===== config.mk =====
export PLATFORM = asap7
export DESIGN_NAME = cmd_host
export DESIGN_NICKNAME = d
export VERILOG_FILES = /design/src/rtl/sys_cmd_pkg.sv /design/src/rtl/cmd_byte_sel.sv /design/src/rtl/cmd_host.sv
export SDC_FILE = /design/constraint.sdc
export NUM_CORES = 1
export LEC_CHECK = 0
export BUFFER_PORTS_ARGS = -buffer_cell BUFx2_ASAP7_75t_R
export CAP_MARGIN = 20
export CORE_MARGIN = 2
export CORE_UTILIZATION = 57
export CORNER = TC
export CTS_CLUSTER_DIAMETER = 8
export CTS_CLUSTER_SIZE = 24
export DETAILED_ROUTE_END_ITERATION = 16
export PLACE_DENSITY = 0.91
export SYNTH_ARGS = -nofsm -noshare
export SYNTH_HDL_FRONTEND = slang
export SYNTH_HIERARCHICAL = 1
export SYNTH_MINIMUM_KEEP_SIZE = 0
export SYNTH_SLANG_ARGS = --single-unit

===== constraint.sdc =====
# times in ps, capacitances in fF
create_clock -name CLK -period 400 [get_ports CLK]
set_clock_uncertainty 15 [all_clocks]
set_input_delay 80 -clock CLK [delete_from_list [all_inputs] [get_ports CLK]]
set_output_delay 80 -clock CLK [all_outputs]
set_load 2 [all_outputs]

===== src/rtl/sys_cmd_pkg.sv =====
// Shared constants for the command host: frame opcodes, command types, FSM states.
package sys_cmd_pkg;

    // Frame opcodes, one per command type
    localparam logic [7:0] OP_RF_WR  = 8'hAA;
    localparam logic [7:0] OP_RF_RD  = 8'hBB;
    localparam logic [7:0] OP_ALU_AB = 8'hCC;
    localparam logic [7:0] OP_ALU_FN = 8'hDD;

    typedef enum logic [1:0] {
        CmdRfWr  = 2'd0,
        CmdRfRd  = 2'd1,
        CmdAluAb = 2'd2,
        CmdAluFn = 2'd3
    } cmd_type_e;

    localparam logic [1:0] StIdle    = 2'd0;
    localparam logic [1:0] StSend    = 2'd1;
    localparam logic [1:0] StWaitRsp = 2'd2;
    localparam logic [1:0] StDone    = 2'd3;

    // Number of bytes in the outgoing frame
    function automatic logic [2:0] frame_len(input cmd_type_e t);
        case (t)
            CmdRfWr:  frame_len = 3'd3;
            CmdRfRd:  frame_len = 3'd2;
            CmdAluAb: frame_len = 3'd4;
            default:  frame_len = 3'd2;
        endcase
    endfunction

endpackage


===== src/rtl/cmd_byte_sel.sv =====
// Combinational frame-byte lookup: picks the byte at idx_i for the captured command.
module cmd_byte_sel
    import sys_cmd_pkg::*;
#(
    parameter int unsigned DataWidth = 8,
    parameter int unsigned RfAddr    = 4
) (
    input  cmd_type_e            type_i,
    input  logic [RfAddr-1:0]    addr_i,
    input  logic [DataWidth-1:0] a_i,
    input  logic [DataWidth-1:0] b_i,
    input  logic [3:0]           fun_i,
    input  logic [1:0]           idx_i,
    output logic [DataWidth-1:0] byte_o,
    output logic [2:0]           len_o
);

    // Frame byte selection; out-of-range indices give zero
    always_comb begin
        byte_o = '0;
        len_o  = frame_len(type_i);
        case (type_i)
            CmdRfWr: begin
                case (idx_i)
                    2'd0:    byte_o = DataWidth'(OP_RF_WR);
                    2'd1:    byte_o = DataWidth'(addr_i);
                    2'd2:    byte_o = a_i;
                    default: byte_o = '0;
                endcase
            end
            CmdRfRd: begin
                case (idx_i)
                    2'd0:    byte_o = DataWidth'(OP_RF_RD);
                    2'd1:    byte_o = DataWidth'(addr_i);
                    default: byte_o = '0;
                endcase
            end
            CmdAluAb: begin
                case (idx_i)
                    2'd0:    byte_o = DataWidth'(OP_ALU_AB);
                    2'd1:    byte_o = a_i;
                    2'd2:    byte_o = b_i;
                    default: byte_o = DataWidth'(fun_i);
                endcase
            end
            default: begin
                case (idx_i)
                    2'd0:    byte_o = DataWidth'(OP_ALU_FN);
                    2'd1:    byte_o = DataWidth'(fun_i);
                    default: byte_o = '0;
                endcase
            end
        endcase
    end

endmodule


===== src/rtl/cmd_host.sv =====
// Command host: frames a captured command onto the UART TX side and collects the response.
module cmd_host
    import sys_cmd_pkg::*;
#(
    parameter int unsigned DATA_WIDTH  = 8,
    parameter int unsigned RF_ADDR     = 4,
    parameter logic [15:0] TIMEOUT_CYC = 16'd50000
) (
    input  logic                    CLK,
    input  logic                    RST,
    input  logic                    CMD_VALID,
    output logic                    CMD_READY,
    input  logic [1:0]              CMD_TYPE,
    input  logic [RF_ADDR-1:0]      CMD_ADDR,
    input  logic [DATA_WIDTH-1:0]   CMD_DATA_A,
    input  logic [DATA_WIDTH-1:0]   CMD_DATA_B,
    input  logic [3:0]              CMD_FUN,
    output logic [DATA_WIDTH-1:0]   TX_DATA,
    output logic                    TX_VALID,
    input  logic                    TX_READY,
    input  logic [DATA_WIDTH-1:0]   RX_DATA,
    input  logic                    RX_VALID,
    output logic [2*DATA_WIDTH-1:0] RSP_DATA,
    output logic                    RSP_VALID,
    output logic                    RSP_TIMEOUT,
    output logic                    BUSY
);

    logic [1:0]              state_q, state_d;
    cmd_type_e               type_q, type_d;
    logic [RF_ADDR-1:0]      addr_q, addr_d;
    logic [DATA_WIDTH-1:0]   a_q, a_d;
    logic [DATA_WIDTH-1:0]   b_q, b_d;
    logic [3:0]              fun_q, fun_d;
    logic [1:0]              idx_q, idx_d;
    logic                    rx_cnt_q, rx_cnt_d;
    logic [15:0]             tmo_q, tmo_d;
    logic [2*DATA_WIDTH-1:0] rsp_data_q, rsp_data_d;
    logic                    rsp_timeout_q, rsp_timeout_d;

    logic [DATA_WIDTH-1:0]   sel_byte;
    logic [2:0]              sel_len;
    logic                    last_byte;

    cmd_byte_sel #(
        .DataWidth (DATA_WIDTH),
        .RfAddr    (RF_ADDR)
    ) u_byte_sel (
        .type_i (type_q),
        .addr_i (addr_q),
        .a_i    (a_q),
        .b_i    (b_q),
        .fun_i  (fun_q),
        .idx_i  (idx_q),
        .byte_o (sel_byte),
        .len_o  (sel_len)
    );

    assign last_byte = ({1'b0, idx_q} == (sel_len - 3'd1));

    // Outputs decoded from state; TX_DATA reads zero outside SEND
    always_comb begin
        CMD_READY   = (state_q == StIdle);
        TX_VALID    = (state_q == StSend);
        TX_DATA     = (state_q == StSend) ? sel_byte : '0;
        RSP_VALID   = (state_q == StDone);
        RSP_DATA    = rsp_data_q;
        RSP_TIMEOUT = rsp_timeout_q;
        BUSY        = (state_q != StIdle);
    end

    // Next-state: command capture, frame sequencing, response collection and timeout
    always_comb begin
        state_d       = state_q;
        type_d        = type_q;
        addr_d        = addr_q;
        a_d           = a_q;
        b_d           = b_q;
        fun_d         = fun_q;
        idx_d         = idx_q;
        rx_cnt_d      = rx_cnt_q;
        tmo_d         = tmo_q;
        rsp_data_d    = rsp_data_q;
        rsp_timeout_d = 1'b0;

        case (state_q)
            StIdle: begin
                if (CMD_VALID) begin
                    type_d     = cmd_type_e'(CMD_TYPE);
                    addr_d     = CMD_ADDR;
                    a_d        = CMD_DATA_A;
                    b_d        = CMD_DATA_B;
                    fun_d      = CMD_FUN;
                    idx_d      = 2'd0;
                    // Clearing here gives type 0 a zero response and type 1 a zero high byte
                    rsp_data_d = '0;
                    state_d    = StSend;
                end
            end
            StSend: begin
                if (TX_READY) begin
                    if (last_byte) begin
                        idx_d    = 2'd0;
                        tmo_d    = '0;
                        rx_cnt_d = 1'b0;
                        state_d  = (type_q == CmdRfWr) ? StDone : StWaitRsp;
                    end else begin
                        idx_d = idx_q + 2'd1;
                    end
                end
            end
            StWaitRsp: begin
                // A byte arriving on the timeout cycle still counts
                if (RX_VALID) begin
                    tmo_d    = '0;
                    rx_cnt_d = 1'b1;
                    if (!rx_cnt_q) begin
                        rsp_data_d[DATA_WIDTH-1:0] = RX_DATA;
                    end else begin
                        rsp_data_d[2*DATA_WIDTH-1:DATA_WIDTH] = RX_DATA;
                    end
                    if (rx_cnt_q || (type_q == CmdRfRd)) begin
                        state_d = StDone;
                    end
                end else if (tmo_q == (TIMEOUT_CYC - 16'd1)) begin
                    rsp_timeout_d = 1'b1;
                    state_d       = StIdle;
                end else begin
                    tmo_d = tmo_q + 16'd1;
                end
            end
            default: begin
                state_d = StIdle;
            end
        endcase
    end

    // State registers with synchronous reset
    always_ff @(posedge CLK) begin
        if (RST) begin
            state_q       <= StIdle;
            type_q        <= CmdRfWr;
            addr_q        <= '0;
            a_q           <= '0;
            b_q           <= '0;
            fun_q         <= '0;
            idx_q         <= '0;
            rx_cnt_q      <= 1'b0;
            tmo_q         <= '0;
            rsp_data_q    <= '0;
            rsp_timeout_q <= 1'b0;
        end else begin
            state_q       <= state_d;
            type_q        <= type_d;
            addr_q        <= addr_d;
            a_q           <= a_d;
            b_q           <= b_d;
            fun_q         <= fun_d;
            idx_q         <= idx_d;
            rx_cnt_q      <= rx_cnt_d;
            tmo_q         <= tmo_d;
            rsp_data_q    <= rsp_data_d;
            rsp_timeout_q <= rsp_timeout_d;
        end
    end

endmodule

==> flow_metrics.py, run 1 <==
metrics = {
    "floorplanning": {
        "num_rows": 35,
        "io-pin-count": 68,
        "start_util": 0.584,
        "die_width_um": 13.6,
        "core_region_sq_um": 90.3,
        "die_area_sq_um": 186,
        "fp.dieH_um": 13.6,
    },
    "layout": {
        "finish.utilization": 0.681,
        "most_common_cell_after_layout_fill_and_taps_aside": "BUFx2_ASAP7_75t_R",
        "most-common-layout-cells": "72 x BUFx2_ASAP7_75t_R, 65 x INVx1_ASAP7_75t_R, 64 x DFFHQNx1_ASAP7_75t_R",
        "drive_above_1_share": 0.456,
        "area_growth_pct": 16.5,
        "finish.instance_area_sq_um": 61.5,
        "nNetsFinal": 556,
        "num_antenna_cells": 0,
    },
    "sta": {
        "finalCritPeriodShare": 1.06,
        "max_clock_freq_mhz": 2360,
        "whs_ps": 29.1,
        "setup_violations": 7,
        "worst_pin_slew_ps": 166,
        "period_minus_slack_ps": 423,
        "hold_vio_cnt_final": 0,
        "setup_repair_after_global_routing_missed_its_margin": "true",
        "final.setup.tns_ps": -75.0,
        "relSlewSlack": 0.482,
        "final_max_slew_viol_count": 0,
        "fin_ws_ps": -23.1,
    },
    "global_route": {
        "first_global_vias": 3817,
        "grt_start_max_net_pins": 34,
        "grt_util_all_layers": 0.0741,
        "grt_pass1_wl_um": 1820,
        "globalRouteOverflowTotal": 0,
    },
    "worst_setup_path": {
        "crit_fanout": 10,
        "worst_setup_path_end_kind": "output pin",
        "cp_data_arrival_time_ps": 328,
        "critical_path.startpoint_type": "register",
        "critPathKind": "reg -> out",
        "critical_path_required_ps": 305,
    },
    "yosys": {
        "flop_and_latch_count_out_of_synthesis": 64,
        "syn_inst": 441,
        "syn_nets": 480,
        "synth_xor_area_frac": 0,
        "synth_top_cell_area_share": 0.354,
        "synth_cell_types": 37,
        "synth.yosys.warnings": 33,
        "mappedNetlistArea_sq_um": 52.8,
        "synth_comb_area_leader": "compound AO/OA/AOI/OAI gates",
        "synth.yosys.seq_area_share": 0.354,
        "simple_gate_area_share_of_the_yosys_netlist": 0.247,
        "synth_fa_ha_area_frac": 0,
        "synth-compound-area-share": 0.292,
        "synth_largest_area_cell": "DFFHQNx1_ASAP7_75t_R",
        "post_synth.cell_area_avg_sq_um": 0.120,
        "yosys-top-cells-area": "DFFHQNx1_ASAP7_75t_R 35%, OA211x2_ASAP7_75t_R 10%, AO21x1_ASAP7_75t_R 6.6%",
    },
    "detailed_routing": {
        "avgViaCountPerCell": 7.33,
        "drt-total-wl_um": 1180,
        "dr.pass1.iters": 4,
        "remaining_drc_errors": 0,
        "final_antenna_net_count": 0,
        "detailroute.via_count": 4340,
        "post_drt_wl_per_cell_um": 1.99,
        "initialDrtViolationCount": 122,
    },
    "clock_tree": {
        "ctsHtreeMaxLevel": 3,
        "worstSkewPairLatency_ps": 63,
        "cts_buffers": 9,
        "cts.sinks": 64,
        "clk_root_buffer_cell": "BUFx2_ASAP7_75t_R",
        "cts.reportedPaths.clkPinSlew_ps": 33,
        "clock_tree_from_tritoncts": "built",
        "max-clock-path-buffers": 2,
    },
    "flow_run": {
        "cap_viol_max_count": 0,
    },
    "pwr": {
        "vdd_drop_max_uv": 2800,
        "p_leak_nw": 57.8,
        "total_power_uw": 458,
        "power.density_cell_area_nw_per_um2": 7450,
    },
    "run_status": {
        "result_of_the_run": "finished with violations",
        "violations": "setup timing",
    },
    "min_path": {
        "hold_path_class": "in -> reg",
    },
    "place": {
        "placed_cell_area_sq_um": 58.5,
        "port-buffer-count": 67,
        "dpl_wire_length_um": 854,
        "finalWeightedCongestion": 0.557,
    },
}
## final cells by class
cell class / instances / area, sq um
Multi-Input combinational cell: 276 / 28.5
Clock buffer: 15 / 1.44
Fill cell: 433 / 28.8
Timing Repair Buffer: 94 / 7.51
Tap cell: 70 / 2.04
Inverter: 72 / 3.30
Sequential cell: 64 / 18.7
Clock inverter: 1 / 0.0729
## power breakdown
part           internal, mW  total [mW]  switching, mW
sequential            0.206       0.212        0.00610
combinational        0.0629       0.121         0.0580
clock                0.0581       0.125         0.0667
total                 0.327       0.458          0.131
## kinds of logic after synthesis
| logic type | Yosys count |
|---|---|
| DFF | 64 |
| and+or+nand+nor | 142 |
| buffers and inverters | 101 |
| AOI/OAI and AO/OA | 134 |
## worst max-delay path, stage by stage, from the launching register on
cell and delay, ps:
DFFHQNx1_ASAP7_75t_R 70, INVx3_ASAP7_75t_R 25, INVx3_ASAP7_75t_R 14, BUFx6f_ASAP7_75t_R 23
OA21x2_ASAP7_75t_R 26, AO21x1_ASAP7_75t_R 24, AO21x1_ASAP7_75t_R 21, AO21x1_ASAP7_75t_R 21
AND3x1_ASAP7_75t_R 18, BUFx2_ASAP7_75t_R 22
## state kept, by name, summed over array words and instances, names as in the netlist
signal,count
RSP_DATA,16
tmo_q,16
a_q,8
b_q,8
addr_q,4
fun_q,4
idx_q,2
state_q,2
type_q,2
RSP_TIMEOUT,1
rx_cnt_q,1
## through the flow
| stage | cells | setup slack (ps) |
|---|---|---|
| 2_1_floorplan | 441 | 43.1 |
| 3_3_place_gp | 563 | 29.0 |
| 3_5_place_dp | 563 | 21.1 |
| 4_1_cts | 584 | -14.8 |
| 5_1_grt | 592 | -34.0 |
| 6_report | 592 | -23.1 |
## Yosys cell counts, drive strengths merged
library cell and number:
OR4 8, AO22 1, NOR3 1, OA211 47, OA33 3, AOI211 2, NAND3 1, OAI22 1
NAND2 15, AOI21 4, OR5 1, OR3 13, AO32 9, BUF 29, NOR2 15, AO211 1
AO21 40, OAI21 9, OA21 9, DFFHQN 64, AND5 1, AO31 1, OR2 36, AND4 7
INV 72, OA31 5, AO221 2, AND3 28, AND2 16
## final timing paths
check	startpoint	slack, ps	end	cells past startpoint
worst max-delay path	idx_q[0]	-23	TX_DATA[1]	9
worst min-delay path	CMD_DATA_B[2]	29	b_q[2]	2
worst max register to register	type_q[1]	21	tmo_q[12]	11
worst min register to register	tmo_q[7]	46	tmo_q[7]	1
## per-layer routing
metal / vias up / global-route usage / wire length [um] / part of all wire
M1: 1679 / - / - / -
M2: 2232 / 0.173 / 422 / 0.36
M3: 363 / 0.141 / 543 / 0.46
M4: 66 / 0.0197 / 154 / 0.13
M5: 0 / 0.0275 / 59 / 0.050
M6: 0 / 0 / 0 / 0
M7: - / 0 / 0 / 0
## timing repair
| item | in CTS | in global routing |
|---|---|---|
| resized for setup | 12 | 4 |
| pin swaps | 4 | 1 |
| setup endpoints to repair | 8 | 8 |
| setup buffers | 5 | 8 |
| hold buffers | 0 | 0 |
Note: power is estimated with default switching activity, not from simulation.
==> run 2, diff against run 1 <==
- CORE_UTILIZATION: 57 -> 27
- PLACE_DENSITY: 0.91 -> 0.55
==> run 2 against run 1 <==
Effect of this change: the flow still finishes with violations (setup timing); register-to-register slack better by 12 ps; clock power grew 58%; utilization is 35 points lower; via count is 4.6% lower; worst setup slack gained 14 ps; critical path type unchanged; critical endpoint is now TX_DATA[0].
==> flow_metrics.py, run 2 (synthesized netlist as in run 1, its figures left out) <==
metrics = {
    "place": {
        "placed_cells_incl_taps": 595,
        "dp_worst_setup_slack_ps": 25.4,
        "placed_cell_area_sq_um": 59.5,
        "finalWeightedCongestion": 0.533,
        "dpl_wire_length_um": 969,
        "port-buffer-count": 67,
    },
    "clock_tree": {
        "cts_hold_buf": 0,
        "ctsHtreeMaxLevel": 3,
        "worstSkewPairLatency_ps": 64,
        "max-clock-path-buffers": 2,
        "cts.sinks": 64,
        "clock_tree_from_tritoncts": "built",
        "cts.reportedPaths.clkPinSlew_ps": 23,
        "cts_buffers": 9,
        "clk_root_buffer_cell": "BUFx4_ASAP7_75t_R",
    },
    "sta": {
        "final_max_slew_viol_count": 0,
        "setup_repair_after_global_routing_missed_its_margin": "true",
        "setup_violations": 3,
        "max_clock_freq_mhz": 2440,
        "hold_vio_cnt_final": 0,
        "worst_pin_slew_ps": 136,
        "fin_ws_ps": -9.10,
        "finalCritPeriodShare": 1.02,
        "period_minus_slack_ps": 409,
        "relSlewSlack": 0.576,
        "final.setup.tns_ps": -20.7,
    },
    "global_route": {
        "globalRouteOverflowTotal": 0,
        "first_global_vias": 3917,
        "grt_pass1_wl_um": 1980,
        "grt_util_all_layers": 0.0475,
        "grt_start_max_net_pins": 28,
    },
    "detailed_routing": {
        "route.m4.wl_um": 93,
        "remaining_drc_errors": 0,
        "final_antenna_net_count": 0,
        "initialDrtViolationCount": 164,
        "avgViaCountPerCell": 6.65,
        "drt-m2-wl_um": 549,
        "m3_length_um": 582,
        "dr.pass1.iters": 4,
        "detailroute.via_count": 4140,
        "drt-total-wl_um": 1280,
        "post_drt_wl_per_cell_um": 2.06,
    },
    "worst_setup_path": {
        "cp_data_arrival_time_ps": 314,
        "critPathKind": "reg -> out",
        "crit_fanout": 6,
        "worstRegToRegCells": 10,
        "worst_setup_path_end_kind": "output pin",
        "crit_path_start": "idx_q[0]",
        "critical_path.startpoint_type": "register",
        "critical_path_required_ps": 305,
        "regToRegStartpoint": "type_q[0]",
    },
    "layout": {
        "final_cell_count_no_fill": 623,
        "num-fill-cells": 937,
        "num_antenna_cells": 0,
        "nNetsFinal": 555,
        "most_common_cell_after_layout_fill_and_taps_aside": "INVx1_ASAP7_75t_R",
        "most-common-layout-cells": "66 x INVx1_ASAP7_75t_R, 64 x DFFHQNx1_ASAP7_75t_R, 62 x BUFx2_ASAP7_75t_R",
        "finish.instance_area_sq_um": 63.7,
        "area_growth_pct": 20.7,
        "drive_above_1_share": 0.457,
    },
    "floorplanning": {
        "core_region_sq_um": 191,
        "die_width_um": 18.0,
        "die_area_sq_um": 323,
        "num_rows": 51,
        "start_util": 0.276,
        "fp.dieH_um": 18.0,
        "io-pin-count": 68,
    },
    "pwr": {
        "total_power_uw": 530,
        "vdd_drop_max_uv": 1960,
        "p_leak_nw": 60.3,
        "power.density_cell_area_nw_per_um2": 8320,
    },
    "min_path": {
        "timing.hold.worst.start": "RST",
        "hold_path_class": "in -> reg",
        "worstHoldPathCells": 2,
    },
    "run_status": {
        "violations": "setup timing",
        "result_of_the_run": "finished with violations",
    },
    "flow_run": {
        "cap_viol_max_count": 0,
    },
}
## run 2: cell count changes in the layout (fill, tap and decap cells not counted), moves of 2 or more
cell | previous run | this run
BUFx3_ASAP7_75t_R | 30 | 23
BUFx4_ASAP7_75t_R | 0 | 9
BUFx2_ASAP7_75t_R | 72 | 62
BUFx24_ASAP7_75t_R | 0 | 2
INVx3_ASAP7_75t_R | 4 | 2
INVx6_ASAP7_75t_R | 0 | 2
BUFx6f_ASAP7_75t_R | 3 | 6
## run 2: through the flow
stage | utilization | hold slack, ps
5_1_grt | 0.333 | 26.4
2_1_floorplan | - | 41.9
4_1_cts | 0.331 | 26.7
6_report | 0.333 | 27.8
3_5_place_dp | 0.311 | 46.3
3_3_place_gp | 0.311 | 46.5
## run 2: what timing repair did
item / in CTS / in global routing
setup buffers: 8 / 4
pin swaps: 6 / 3
resized for setup: 16 / 3
endpoints found under the setup margin: 8 / 8
## run 2: worst max-delay path, stage by stage, from the launching register on
cell and delay (ps):
DFFHQNx1_ASAP7_75t_R 61, INVx2_ASAP7_75t_R 23, BUFx6f_ASAP7_75t_R 25, AND2x4_ASAP7_75t_R 20, AO22x2_ASAP7_75t_R 25, OA21x2_ASAP7_75t_R 23
OA33x2_ASAP7_75t_R 34, AND3x1_ASAP7_75t_R 18, BUFx3_ASAP7_75t_R 19
## run 2: cell type report
| type | count | area, sq um | share of cell area |
|---|---|---|---|
| inverter | 72 | 3.30 | 0.0517 |
| multi-input combinational | 276 | 28.6 | 0.448 |
| sequential | 64 | 18.7 | 0.293 |
| timing repair buffer | 93 | 7.64 | 0.120 |
| clock inverter | 2 | 0.233 | 0.00366 |
| tap | 102 | 2.97 | 0.0467 |
| clock buffer | 14 | 2.32 | 0.0364 |
## run 2: metal layers
layer,global-route usage,vias up,share of wire
M1,-,1677,-
M2,0.107,2218,0.43
M3,0.0905,184,0.45
M7,0,-,0
M4,0.0158,59,0.073
M5,0.0190,2,0.044
M6,0,0,0
## run 2: report_power, final
group          total, mW  switching (mW)  internal (mW)
Clock              0.197          0.0780          0.119
Combinational      0.121          0.0584         0.0626
Sequential         0.212         0.00557          0.207
Total              0.530           0.142          0.388
## run 2: path summary, 6_finish.rpt
kind	end	slack, ps
worst min register to register	tmo_q[7]	46
worst min-delay path	idx_q[0]	28
worst max register to register	tmo_q[12]	33
worst max-delay path	TX_DATA[0]	-9
